### config.mk
export PLATFORM = asap7
export DESIGN_NAME = count_seq_ctrl
export DESIGN_NICKNAME = d
export VERILOG_FILES = /design/src/rtl/count_seq_ctrl.sv
export SDC_FILE = /design/constraint.sdc
export NUM_CORES = 1
export LEC_CHECK = 0
export ABC_AREA = 0
export BUFFER_PORTS_ARGS = -buffer_cell BUFx2_ASAP7_75t_R
export CAP_MARGIN = 25
export CORE_AREA = 1 1 6.8 7
export CORNER = BC
export DETAILED_ROUTE_END_ITERATION = 10
export DIE_AREA = 0 0 7.8 8
export PLACE_DENSITY = 0.9
export SYNTH_ARGS = -nofsm -noshare
export SYNTH_HDL_FRONTEND = slang
export SYNTH_SLANG_ARGS = --single-unit
### constraint.sdc
# times in ps, capacitances in fF
create_clock -name clk -period 300 [get_ports clk]
set_input_delay 15 -clock clk [delete_from_list [all_inputs] [get_ports clk]]
set_output_delay 15 -clock clk [all_outputs]
set_load 3 [all_outputs]
### src/rtl/count_seq_ctrl.sv
// Prescaled step counter: IDLE/RUN/PAUSE sequencer driven by START/STOP/PAUSE.
// Ports: clk, rst, cmd_* handshake and config in; count, busy, paused, tick, done, err out.
module count_seq_ctrl #(
  parameter int PRESC_W = 4,
  parameter int CNT_W   = 4
) (
  input  logic               clk,
  input  logic               rst,
  input  logic               cmd_valid,
  output logic               cmd_ready,
  input  logic [1:0]         cmd_op,
  input  logic [CNT_W-1:0]   cmd_limit,
  input  logic [PRESC_W-1:0] cmd_presc,
  input  logic               cmd_periodic,
  output logic [CNT_W-1:0]   count,
  output logic               busy,
  output logic               paused,
  output logic               tick,
  output logic               done,
  output logic               err
);

  typedef enum logic [1:0] {
    S_IDLE,
    S_RUN,
    S_PAUSE
  } state_t;

  localparam logic [1:0] OP_START = 2'b01;
  localparam logic [1:0] OP_STOP  = 2'b10;
  localparam logic [1:0] OP_PAUSE = 2'b11;

  state_t             state_q, state_d;
  logic [CNT_W-1:0]   cnt_q, cnt_d;
  logic [PRESC_W-1:0] pcnt_q, pcnt_d;
  logic [CNT_W-1:0]   lim_q, lim_d;
  logic [PRESC_W-1:0] pv_q, pv_d;
  logic               per_q, per_d;
  logic               tick_q, tick_d;
  logic               done_q, done_d;
  logic               err_q, err_d;

  logic is_start, is_stop, is_pause;

  assign is_start = cmd_valid && (cmd_op == OP_START);
  assign is_stop  = cmd_valid && (cmd_op == OP_STOP);
  assign is_pause = cmd_valid && (cmd_op == OP_PAUSE);

  always_comb begin
    state_d = state_q;
    cnt_d   = cnt_q;
    pcnt_d  = pcnt_q;
    lim_d   = lim_q;
    pv_d    = pv_q;
    per_d   = per_q;
    tick_d  = 1'b0;
    done_d  = 1'b0;
    err_d   = 1'b0;
    // Any non-NOP command wins over a coincident step.
    unique case (1'b1)
      is_start: begin
        if (cmd_limit == '0) begin
          err_d = 1'b1;
        end else begin
          lim_d   = cmd_limit;
          pv_d    = cmd_presc;
          per_d   = cmd_periodic;
          cnt_d   = '0;
          pcnt_d  = '0;
          state_d = S_RUN;
        end
      end
      is_stop: begin
        cnt_d   = '0;
        pcnt_d  = '0;
        state_d = S_IDLE;
      end
      is_pause: begin
        if (state_q == S_RUN) begin
          state_d = S_PAUSE;
        end else if (state_q == S_PAUSE) begin
          state_d = S_RUN;
        end else begin
          err_d = 1'b1;
        end
      end
      default: begin
        if (state_q == S_RUN) begin
          if (pcnt_q == pv_q) begin
            pcnt_d = '0;
            if (cnt_q < lim_q) begin
              cnt_d = cnt_q + 1'b1;
            end else begin
              tick_d = 1'b1;
              if (per_q) begin
                cnt_d = '0;
              end else begin
                state_d = S_IDLE;
                done_d  = 1'b1;
              end
            end
          end else begin
            pcnt_d = pcnt_q + 1'b1;
          end
        end
      end
    endcase
  end

  always_ff @(posedge clk or posedge rst) begin
    if (rst) begin
      state_q <= S_IDLE;
      cnt_q   <= '0;
      pcnt_q  <= '0;
      lim_q   <= '0;
      pv_q    <= '0;
      per_q   <= 1'b0;
      tick_q  <= 1'b0;
      done_q  <= 1'b0;
      err_q   <= 1'b0;
    end else begin
      state_q <= state_d;
      cnt_q   <= cnt_d;
      pcnt_q  <= pcnt_d;
      lim_q   <= lim_d;
      pv_q    <= pv_d;
      per_q   <= per_d;
      tick_q  <= tick_d;
      done_q  <= done_d;
      err_q   <= err_d;
    end
  end

  assign cmd_ready = ~rst;
  assign count     = cnt_q;
  assign busy      = (state_q != S_IDLE);
  assign paused    = (state_q == S_PAUSE);
  assign tick      = tick_q;
  assign done      = done_q;
  assign err       = err_q;

endmodule

==> results of run 1 <==
-- final cells by class --
cell class,instances,area [sq um]
timing repair buffer,34,2.49
fill,156,8.59
tie,22,0.962
inverter,18,0.831
multi-input combinational,83,9.62
sequential,22,8.34
clock buffer,4,0.394
tap,42,1.22
-- cell families (layout without fill, tap and decap cells) --
logic type | count (synthesis) | after routing
XOR/XNOR | 7 | 7
adder cells (fa/ha/maj) | 1 | 1
other | 1 | 22
buffers and inverters | 21 | 56
AND/OR/NAND/NOR | 40 | 40
flip-flops | 22 | 22
AO/OA/AOI/OAI | 35 | 35
-- path summary, 6_finish.rpt --
kind | start | end | slack [ps] | cells past startpoint
max in group asynchronous | rst | lim_q[1]$_DFFE_PP0P_ | 277 | 4
max | pcnt_q[1]$_DFFE_PP0P_ | count[1]$_DFFE_PP0P_ | 81 | 6
min | cmd_presc[2] | pv_q[2]$_DFFE_PP0P_ | 3 | 3
min reg2reg | count[0]$_DFFE_PP0P_ | count[0]$_DFFE_PP0P_ | 45 | 1
max reg2reg | pcnt_q[1]$_DFFE_PP0P_ | count[1]$_DFFE_PP0P_ | 81 | 6
min in group asynchronous | rst | count[1]$_DFFE_PP0P_ | 9 | 4
-- cells in the mapped netlist (all sizes together) --
cell	count	area, sq um
NOR2	5	0.437
AO211	1	0.233
AO222	1	0.175
OAI21	4	0.467
XNOR2	1	0.160
OR2	2	0.175
DFFASRHQN	22	8.34
AOI221	2	0.408
AO21	8	0.714
AND3	3	0.292
OA31	1	0.219
INV	18	0.831
XOR2	6	0.977
AND4	2	0.204
TIEHI	1	0.0437
AND2	6	0.525
NAND3	1	0.292
OR3	4	0.350
MAJ	1	0.131
OR4	2	0.219
OA21	8	0.816
AO221	2	0.321
AO32	4	0.467
AOI22	2	0.292
NAND2	13	1.14
NOR3	2	0.321
AOI21	1	0.117
AOI211	1	0.175
BUF	3	0.335
-- worst min-delay path, cell delays in order --
cell                delay, ps
BUFx2_ASAP7_75t_R          10
BUFx2_ASAP7_75t_R          12
OA21x2_ASAP7_75t_R         16
-- power breakdown --
part | switching (mW) | internal, mW
combinational | 0.0997 | 0.0981
sequential | 0.0317 | 0.129
clock | 0.0333 | 0.0286
total | 0.165 | 0.255
-- metal layers --
metal / share of wire [%] / GRT usage [%]
M2: 34 / 16.6
M4: 7.7 / 1.90
M7: 0 / 0
M6: 0 / 0
M3: 54 / 16.3
M5: 4.0 / 2.98
-- state kept, by name (all words and copies together), names as in the netlist --
signal and cells:
count 4, pv_q 4, done 1, lim_q 4, per_q 1, state_q 2, err 1, tick 1
pcnt_q 4
-- what timing repair did --
item,in CTS,in global routing
endpoints found under the setup margin,0,0
gates resized for setup,0,0
setup buffers,0,0
hold buffers,10,0
hold endpoints to repair,31,0
==> impl_summary.md, run 1 <==
Floorplanning
The die is 7.80 um wide. In this run the count of I/O pins placed on the die edge is 24. The floorplan has 21 rows.

The placeable core region is 32.5 sq um. Once the floorplan was initialized, standard cells occupied 59.1% of the core. The height of the die is 8 um.

The die area is 62.4 sq um.

Drt
After detailed routing, the M4 layer carries 27 um of wire. The routed design has 352 um of wire. The wire length the detailed router placed on M2 is 119 um. In the routed design, unresolved DRC markers number 0.

The first-pass detailed-route iteration total is 3. In this run, the number of DRC markers left after iteration 0 of detailed routing was 23. The routed length per instance is 1.56 um. Using the TritonRoute via totals, the vias-per-cell ratio works out to 6.20. The routed via count is 1395.

The M3 wire length is 190 um. The final antenna-violating net count is 0.

Setup path
Walking the worst path, the cells encountered are XOR2x2, OR4x1, AOI211x1, OA31x2, AO21x1, AND3x2. The number of buffers and inverters on the critical path is 0. Along the worst path, the maximum fanout reaches 7. The arrival time reported for the critical path endpoint is 244 ps.

The launching element type of the critical path is a flop. The kind of end point of the critical path is a flop. For this run, the slowest stage of the critical path takes 57 ps. The kind of critical path is flop to flop. The critical path's top delay family is compound AO/OA/AOI/OAI gates. The required time of the critical path is 325 ps. The cell with the biggest individual delay on the critical path is DFFASRHQNx1_ASAP7_75t_R.

Finish
The area of all placed cells without fillers is 23.9 sq um. In the layout the commonest cells are BUFx2_ASAP7_75t_R (36), DFFASRHQNx1_ASAP7_75t_R (22), TIEHIx1_ASAP7_75t_R (22), INVx1_ASAP7_75t_R (15), NAND2x1_ASAP7_75t_R (13). The repair_antennas step left the layout with diodes totalling 0. The proportion of layout cells with a drive suffix above 1 is 40.4%.

The utilization after layout is 73.5%. The most frequent standard cell in the layout excluding fill and tap cells is BUFx2_ASAP7_75t_R. The area growth from synthesis to layout is 24.5%. The final layout contains 198 nets. The post-layout instance count excluding filler cells is 225.

STA
For the pin with the worst max-slew slack, the measured transition is 79.7 ps. Setup repair after global routing left no endpoint under its margin. The period utilization is 73.0%. The relative slew slack is 75.1%. The final period demand of the worst path is 219 ps.

The max-slew violation total from the final report is 0. Setup violations remaining at the end of the flow were counted as 0. Across the routed clock network, the largest skew measured is 2.70 ps. The total negative setup slack is 0 ps. Derived from the worst setup path, the maximum achievable clock frequency is 4570 MHz.

Across all setup checks in the final design, the least slack found is 81.1 ps. The number of endpoints with negative hold slack in the final report is 0. Hold timing on the final database bottoms out at a slack of 2.66 ps.

Clock network
CTS built an H-tree with a depth of 1. Clock latency on the worst-skew pair, taken at its later pin, is 35 ps. Buffers inserted during clock tree synthesis total 3. The maximum number of buffers from clock root to sink is 2. TritonCTS built the clock tree.

The cell sitting at the root of the clock tree is a BUFx2_ASAP7_75t_R. The tree built by TritonCTS fans out to 22 sinks. Clock-pin slew was measured on the worst setup and hold paths at 27 ps.

Placement
At the end of routability-driven placement, the weighted congestion stood at 0.500. OpenSTA, run right after detailed placement, puts the worst setup slack at 84.7 ps. The placed instances occupy a cell area of 22.7 sq um. The sum of net half-perimeters after detailed placement is 274 um. Counting tap cells, the placed design contains a total of 211 instances. The number of input and output port buffers inserted is 23.

Power
Power spread over the standard cell area amounts to 17600 mW/mm^2. The design draws 420 uW. The maximum vdd drop is 10.1 mV.

In this run the static leakage power is 11.1 nW.

GRT
The via count of the first global-routing pass is 1363. Global routing consumed, over all layers together, 7.71% of the routing resources. The first global-routing pass estimated 620 um of wire. The total overflow left after global routing is 0.

Entering global routing, the biggest net connects 24 pins.

Synth
The register area share after synthesis is 43.5%. Synthesis produced a netlist whose cell count is 127. The main combinational cell family by area after synthesis is compound AO/OA/AOI/OAI gates. The adder-cell area share of the yosys netlist is 0.684%. After synthesis the cells add up to 19.2 sq um. For this run, the number of Yosys warnings is 1. Each instance of the synthesized netlist takes up on average 0.151 sq um. The share of synthesized cell area in and, or, nand and nor gates is 20.6%. After synthesis, the netlist uses 36 different library cells. After Yosys synthesis, XOR and XNOR cells account for 5.93% of the synthesized area.

The synthesized netlist devotes 23.0% of its cell area to compound gates. The count of state elements after synthesis is 22.

Run status
The flow ran to the end, and the final reports show no timing, DRC or antenna violations.

Worst hold path
The tightest min-delay check is of the input pin to flop type.

Flow run
The number of max-cap violations is 0.
(Power assumes the default switching activity.)
==> inputs of run 2 (changes only) <==
Settings changed: CORE_AREA 1 1 6.8 7 to 1 1 7.3 7.5, DIE_AREA 0 0 7.8 8 to 0 0 8.3 8.5, PLACE_DENSITY 0.9 to 0.82.
Clock period 300 ps to 200 ps, I/O delays scaled along.
==> run 2 against run 1 <==
Net effect: the run now ends with negative setup slack unresolved; clock skew grew 0.44 ps; die area grew 13%; largest cell class unchanged; sequential share of layout area shrank 3.1 points; wire length grew 8.0%; combinational power grew 90%; clock-buffer cell count shrank 1.
==> impl_summary.md, run 2 (synthesis results as in run 1) <==
Clock network
In this run the number of H-tree levels came out at 1. The maximum number of buffers from clock root to sink is 2. The clock drives 22 sinks. The tree is rooted in a BUFx2_ASAP7_75t_R. In this run, CTS created clock tree buffers numbering 3. After clock tree synthesis, the clock-pin slew on the worst setup and hold paths is 26 ps. The number of gates resized after CTS was 0. TritonCTS built the clock tree. Clock latency on the worst-skew pair, taken at its later pin, is 35 ps.

STA
At the pin with the least slew margin, the transition time is 77.8 ps. Timing would allow up to 5000 MHz. The final count of negative-setup-slack endpoints is 1. After layout, the worst setup slack is -0.151 ps. On the final layout, the worst clock skew is 3.14 ps. The max-slew violation total from the final report came to 0. For the final routed database, the setup TNS stands at -0.151 ps. Setup repair after global routing could not meet its margin everywhere.

The relative slew slack is 75.7%. The final critical path takes up 100% of the cycle. Hold timing on the final database bottoms out at a slack of 2.04 ps. The number of endpoints with negative hold slack in the final report was 0. The worst path in the final design needs a cycle of 200 ps, including I/O delays and setup.

Placement
Including well taps, the total number of placed cells is 222. The final weighted congestion of routability-driven global placement is 0.542. In this run the tool buffered the top-level ports with 23 buffer cells. The sum of net half-perimeters after detailed placement is 292 um.

Setup path
STA puts the critical path data required time at 222 ps. By startpoint and endpoint, the worst setup path is classified as flop to flop. The arrival time reported for the critical path endpoint is 222 ps. The launching element type of the critical path is a flop. Of all nets on the critical path, the largest fanout is 7. The setup check on the worst reg-to-reg path leaves a slack of -0.2 ps. The kind of end point of the critical path is a flop.

Drt
The vias per cell is 5.71. The first routing iteration left 17 violations. The routed via count is 1468. The routed design uses 199 um of M3 wire. The routed length per instance is 1.48 um. The M4 layer wire length in the routed design is 30 um. For this block, wires on M2 add up to 127 um.

The final antenna-violating net count is 0. After detailed routing, the total wire length is 380 um. The first-pass detailed-route iteration total is 3.

The count of unresolved DRC violations after routing is 0.

Floorplanning
The chip width is 8.30 um. The die covers 70.6 sq um. The number of top-level pins is 24. For this configuration, the core starts out at a cell density of 49.3%. In this run the standard cell core region covers 38.9 sq um.

The height of the die is 8.50 um. The floorplan has 23 rows.

Power
The analysis attributes to cell leakage a power of 13.0 nW. The maximum vdd drop is 7.73 mV. The total power density per cell area is 25600 mW/mm^2.

Run status
The run finished, with violations left. The checks that failed: negative setup slack.

GRT
The pin count of the biggest net entering global routing is 23. The via count of the first global-routing pass is 1357. Global routing finished with a remaining overflow of 0. Across every metal layer, demand over resource in global routing totals 6.95%. The first global-routing pass estimated 601 um of wire.

Finish
The number of antenna diodes in the final layout is 0. Relative to the synthesized area, the layout overhead comes to 36.7%. Fill cells in the final layout number 199.

The post-route netlist has 48.3% of its cells at a drive strength greater than 1. The post-layout instance count excluding filler cells is 257. The final layout net count is 227. The library cells used most frequently in the layout, excluding fill and tap cells, are BUFx2_ASAP7_75t_R (46), DFFASRHQNx1_ASAP7_75t_R (22), TIEHIx1_ASAP7_75t_R (22), BUFx3_ASAP7_75t_R (20), INVx1_ASAP7_75t_R (15). The most frequent standard cell in the layout excluding fill and tap cells is BUFx2_ASAP7_75t_R.

Flow run
Across the run, the number of max-cap violations was 0.

Worst hold path
The worst hold path belongs to the class input pin to flop.
## run 2: cell types whose count changed in the layout (fill, tap and decap cells not counted)
cell / previous run / this run
BUFx8_ASAP7_75t_R: 1 / 0
BUFx2_ASAP7_75t_R: 36 / 46
BUFx3_ASAP7_75t_R: 1 / 20
## run 2: timing repair
action / in CTS / in global routing
cloned: 0 / 0
pin swaps: 0 / 3
hold endpoints to repair: 27 / 3
setup buffers: 8 / 4
endpoints found under the setup margin: 2 / 2
hold buffers: 17 / 3
## run 2: power breakdown
part | switching, mW | internal (mW) | leakage [nW]
combinational | 0.176 | 0.200 | 10.4
clock | 0.0474 | 0.0206 | 0.130
sequential | 0.0347 | 0.193 | 2.48
## run 2: critical path, stage by stage (launching register included)
cell,delay [ps]
DFFASRHQNx1_ASAP7_75t_R,48
XOR2x2_ASAP7_75t_R,23
OR4x1_ASAP7_75t_R,29
AOI211x1_ASAP7_75t_R,14
OA31x2_ASAP7_75t_R,35
AO21x1_ASAP7_75t_R,16
AND3x2_ASAP7_75t_R,21
## run 2: cell type report
| cell class | instances | area, sq um | share of cell area, % |
|---|---|---|---|
| clock buffers | 3 | 0.219 | 0.835 |
| inverters | 18 | 0.831 | 3.17 |
| multi-input cells | 83 | 9.62 | 36.7 |
| flip-flops and latches | 22 | 8.34 | 31.8 |
| well taps | 46 | 1.34 | 5.12 |
| tie cells | 22 | 0.962 | 3.67 |
| repair buffers | 63 | 4.88 | 18.6 |
## run 2: worst paths after layout
| kind | cells past startpoint | endpoint | startpoint |
|---|---|---|---|
| setup / recovery | 6 | count[2]$_DFFE_PP0P_ | pcnt_q[0]$_DFFE_PP0P_ |
| max in group asynchronous | 4 | pv_q[1]$_DFFE_PP0P_ | rst |
| hold reg to reg | 1 | count[3]$_DFFE_PP0P_ | count[3]$_DFFE_PP0P_ |
| min in group asynchronous | 4 | count[2]$_DFFE_PP0P_ | rst |
| setup reg to reg | 6 | count[2]$_DFFE_PP0P_ | pcnt_q[0]$_DFFE_PP0P_ |
| hold / removal | 3 | tick$_DFF_PP0_ | cmd_valid |
## run 2: metal layers
layer  share of wire [%]  track usage, %  up-vias
M7                     0               0        -
M5                   5.8            3.01        0
M3                    52            15.1       73
M4                   7.9            2.03       17
M6                     0               0        0
M1                     -               -      581
M2                    33            13.7      797
## run 2: stage by stage
| stage | setup WS (ps) | instance area [sq um] | util (%) | power [mW] |
|---|---|---|---|---|
| finish | -0.151 | 26.2 | 67.4 | 0.671 |
| global route | -4.88 | 26.2 | 67.4 | 0.692 |
| CTS | 0.169 | 25.6 | 65.9 | 0.656 |
| detailed placement | -9.70 | 23.5 | 60.3 | 0.555 |
| global placement | -4.10 | 23.5 | 60.3 | 0.548 |
| floorplan | -3.18 | 20.1 | - | 0.487 |
==> inputs of run 3 (changes only) <==
Settings changed: CORE_AREA 1 1 7.3 7.5 to 1 1 7.2 7.4, CTS_BUF_LIST set to BUFx8_ASAP7_75t_R, DIE_AREA 0 0 8.3 8.5 to 0 0 8.2 8.4, PLACE_DENSITY 0.82 to 0.84.
==> run 3 against run 2 <==
Net effect: the run still ends with negative setup slack unresolved; final area fell by 2.9%; flip-flop and latch count did not move; sequential share of layout area rose by 0.95 points; maximum frequency fell by 0.25%; clock skew fell by 1.7 ps; critical path depth did not move; power rose by 4.5%; non-clock buffer count fell by 14; largest power group unchanged.
==> impl_summary.md, run 3 (synthesis results as in run 1) <==
Drt
The routed design has 361 um of wire. Dividing the detail-routed wire length by the instance count gives 1.49 um. For this block, the initial DRC count from the detailed router was 17. The vias per cell is 5.80. The routed layout has 1410 vias. The pre-antenna-repair detailed-routing pass consisted of 3 iterations. In this run the remaining antenna-violating nets after routing total 0. For this run, design rule violations remaining after detail routing come to 0.

Setup path
The startpoint of the worst register-to-register path is pcnt_q[3]$_DFFE_PP0P_. STA classifies the critical path startpoint as a flop. Along the worst path, the maximum fanout reaches 6. The launching instance or port of the critical path is pcnt_q[3]$_DFFE_PP0P_. The cell with the biggest individual delay on the critical path is DFFASRHQNx1_ASAP7_75t_R.

The kind of end point of the critical path is a flop. In this design, the stage delay of the slowest critical-path cell is 45 ps. Across all register-to-register paths, the minimum setup slack is -0.6 ps.

The critical path goes through XOR2x2, OR4x1, AOI211x1, OA31x2, AO21x1, AND3x2. The required time of the critical path is 221 ps. Data arrives at the worst endpoint at 222 ps. The worst setup path is of the flop to flop kind. The worst setup path endpoint is count[2]$_DFFE_PP0P_. The logic depth of the worst register-to-register path is 6. The critical register-to-register path endpoint is count[2]$_DFFE_PP0P_.

Power
Across the VDD grid, the largest voltage drop is 9.72 mV. The total power of the final layout is 702 uW. In this run the static leakage power is 12.5 nW. The total power density per cell area is 27600 mW/mm^2.

Clock network
The post-CTS clock slew at the launch and capture registers of the worst setup and hold paths is 11 ps. The number of buffers inserted during clock tree synthesis is 3. CTS built an H-tree with a depth of 1. The maximum number of buffers from clock root to sink is 2. The cell sitting at the root of the clock tree is a BUFx8_ASAP7_75t_R. The clock net in this run drives a total of 22 sinks.

The TritonCTS clock tree is done. The insertion delay of the later-clocked pin in the worst-skew pair is 34 ps.

GRT
The total overflow left after global routing is 0. The first global-routing pass estimated 597 um of wire. The pin count of the biggest net entering global routing is 23. Global routing consumed, over all layers together, 6.83% of the routing resources. The via count of the first global-routing pass is 1376.

Finish
The proportion of layout cells with a drive suffix above 1 is 44.7%. The top cell types in the final layout, fill and taps aside, are BUFx2_ASAP7_75t_R (32), DFFASRHQNx1_ASAP7_75t_R (22), TIEHIx1_ASAP7_75t_R (22), BUFx3_ASAP7_75t_R (17), INVx1_ASAP7_75t_R (15). After filler insertion, the fill cell instance count of the layout stands at 201. At the end of the flow, the number of nets in the layout was 213. The utilization after layout is 66.6%. The number of antenna diodes is 0. The area growth from synthesis to layout is 32.7%. The most frequent standard cell in the layout excluding fill and tap cells is BUFx2_ASAP7_75t_R.

Floorplanning
Measured along the y axis, the die boundary spans 8.40 um. Pin placement for this block handled 24 I/O pins. The die area is 68.9 sq um. The standard-cell row count is 23. The placeable core region is 38.2 sq um. The floorplan step set the die width to 8.20 um. For this configuration, the core starts out at a cell density of 50.2%.

Placement
The sum of net half-perimeters after detailed placement is 294 um. The number of input and output port buffers inserted is 23. The setup slack at placement is -9.26 ps. The final weighted congestion of routability-driven global placement is 0.509.

Run status
The final reports fail on negative setup slack. The run finished, with violations left.

Worst hold path
The path class of the tightest hold or removal check is input pin to asynchronous set/reset pin.

STA
Setup repair after global routing could not meet its margin everywhere. The max-slew violation total from the final report is 0. The largest clock skew in the final design is 1.46 ps. Of the available clock period, the critical path in the final layout requires 100%. For this run, the top clock speed supported by timing is 4980 MHz. Setup slack on the critical path of the routed design comes to -0.649 ps. The final count of negative-setup-slack endpoints is 1. The transition time at the pin with the least slew margin is 76.3 ps.

The relative slew slack is 76.2%. After layout, the minimum clock period comes to 201 ps. The number of endpoints with negative hold slack in the final report is 0.

Flow run
The number of max-cap violations is 0.
-- run 3: area by class of cell --
| type | count | area [sq um] | share of cell area (%) |
|---|---|---|---|
| inverter | 18 | 0.831 | 3.27 |
| tap | 46 | 1.34 | 5.27 |
| clock buffer | 3 | 0.525 | 2.06 |
| tie | 22 | 0.962 | 3.78 |
| sequential | 22 | 8.34 | 32.8 |
| multi-input combinational | 83 | 9.62 | 37.8 |
| timing repair buffer | 49 | 3.82 | 15.0 |
-- run 3: stage by stage --
| step | setup TNS [ps] | instance area (sq um) | hold WS [ps] | std cells |
|---|---|---|---|---|
| floorplan | -6.34 | 20.1 | 14.5 | 148 |
| global placement | -7.85 | 23.3 | 26.4 | 220 |
| detailed placement | -18.4 | 23.3 | 26.5 | 220 |
| CTS | 0 | 25.0 | 1.84 | 238 |
| global route | -8.84 | 25.4 | 1.19 | 243 |
| finish | -0.649 | 25.4 | 0.251 | 243 |
-- run 3: worst min path at each step --
stage,from,endpoint,slack [ps]
detailed placement,cmd_presc[3],pv_q[3]$_DFFE_PP0P_,27
CTS,cmd_periodic,per_q$_DFFE_PP0P_,2
finish,rst,count[1]$_DFFE_PP0P_,0.3
global placement,cmd_presc[3],pv_q[3]$_DFFE_PP0P_,26
global route,cmd_presc[3],pv_q[3]$_DFFE_PP0P_,1
floorplan,cmd_limit[0],lim_q[0]$_DFFE_PP0P_,15
-- run 3: repair_timing --
item / 4_1_cts / 5_1_grt
setup buffers: 6 / 5
hold buffers: 9 / 0
setup endpoints to repair: 2 / 2
resized for setup: 0 / 0
endpoints found under the hold margin: 9 / 0
pin swaps: 0 / 5
-- run 3: critical path: cells and delay by family, from the launching register on --
kind,cells,cell delay [ps]
AO/OA/AOI/OAI,3,65
XOR/XNOR,1,26
flip-flops,1,45
AND/OR/NAND/NOR,2,51
-- run 3: layer usage --
layer | track usage, % | part of all wire, % | up-vias | wire length (um)
M7 | 0 | 0 | - | 0
M6 | 0 | 0 | 0 | 0
M5 | 2.13 | 3.9 | 0 | 14
M4 | 1.98 | 8.3 | 15 | 30
M3 | 15.2 | 54 | 72 | 194
M2 | 13.9 | 34 | 770 | 122
M1 | - | - | 553 | -
-- run 3: where the power goes --
group / internal [mW] / total (mW) / switching [mW] / leakage, nW
Clock: 0.0682 / 0.117 / 0.0483 / 0.457
Combinational: 0.184 / 0.354 / 0.170 / 9.61
Sequential: 0.194 / 0.231 / 0.0366 / 2.48
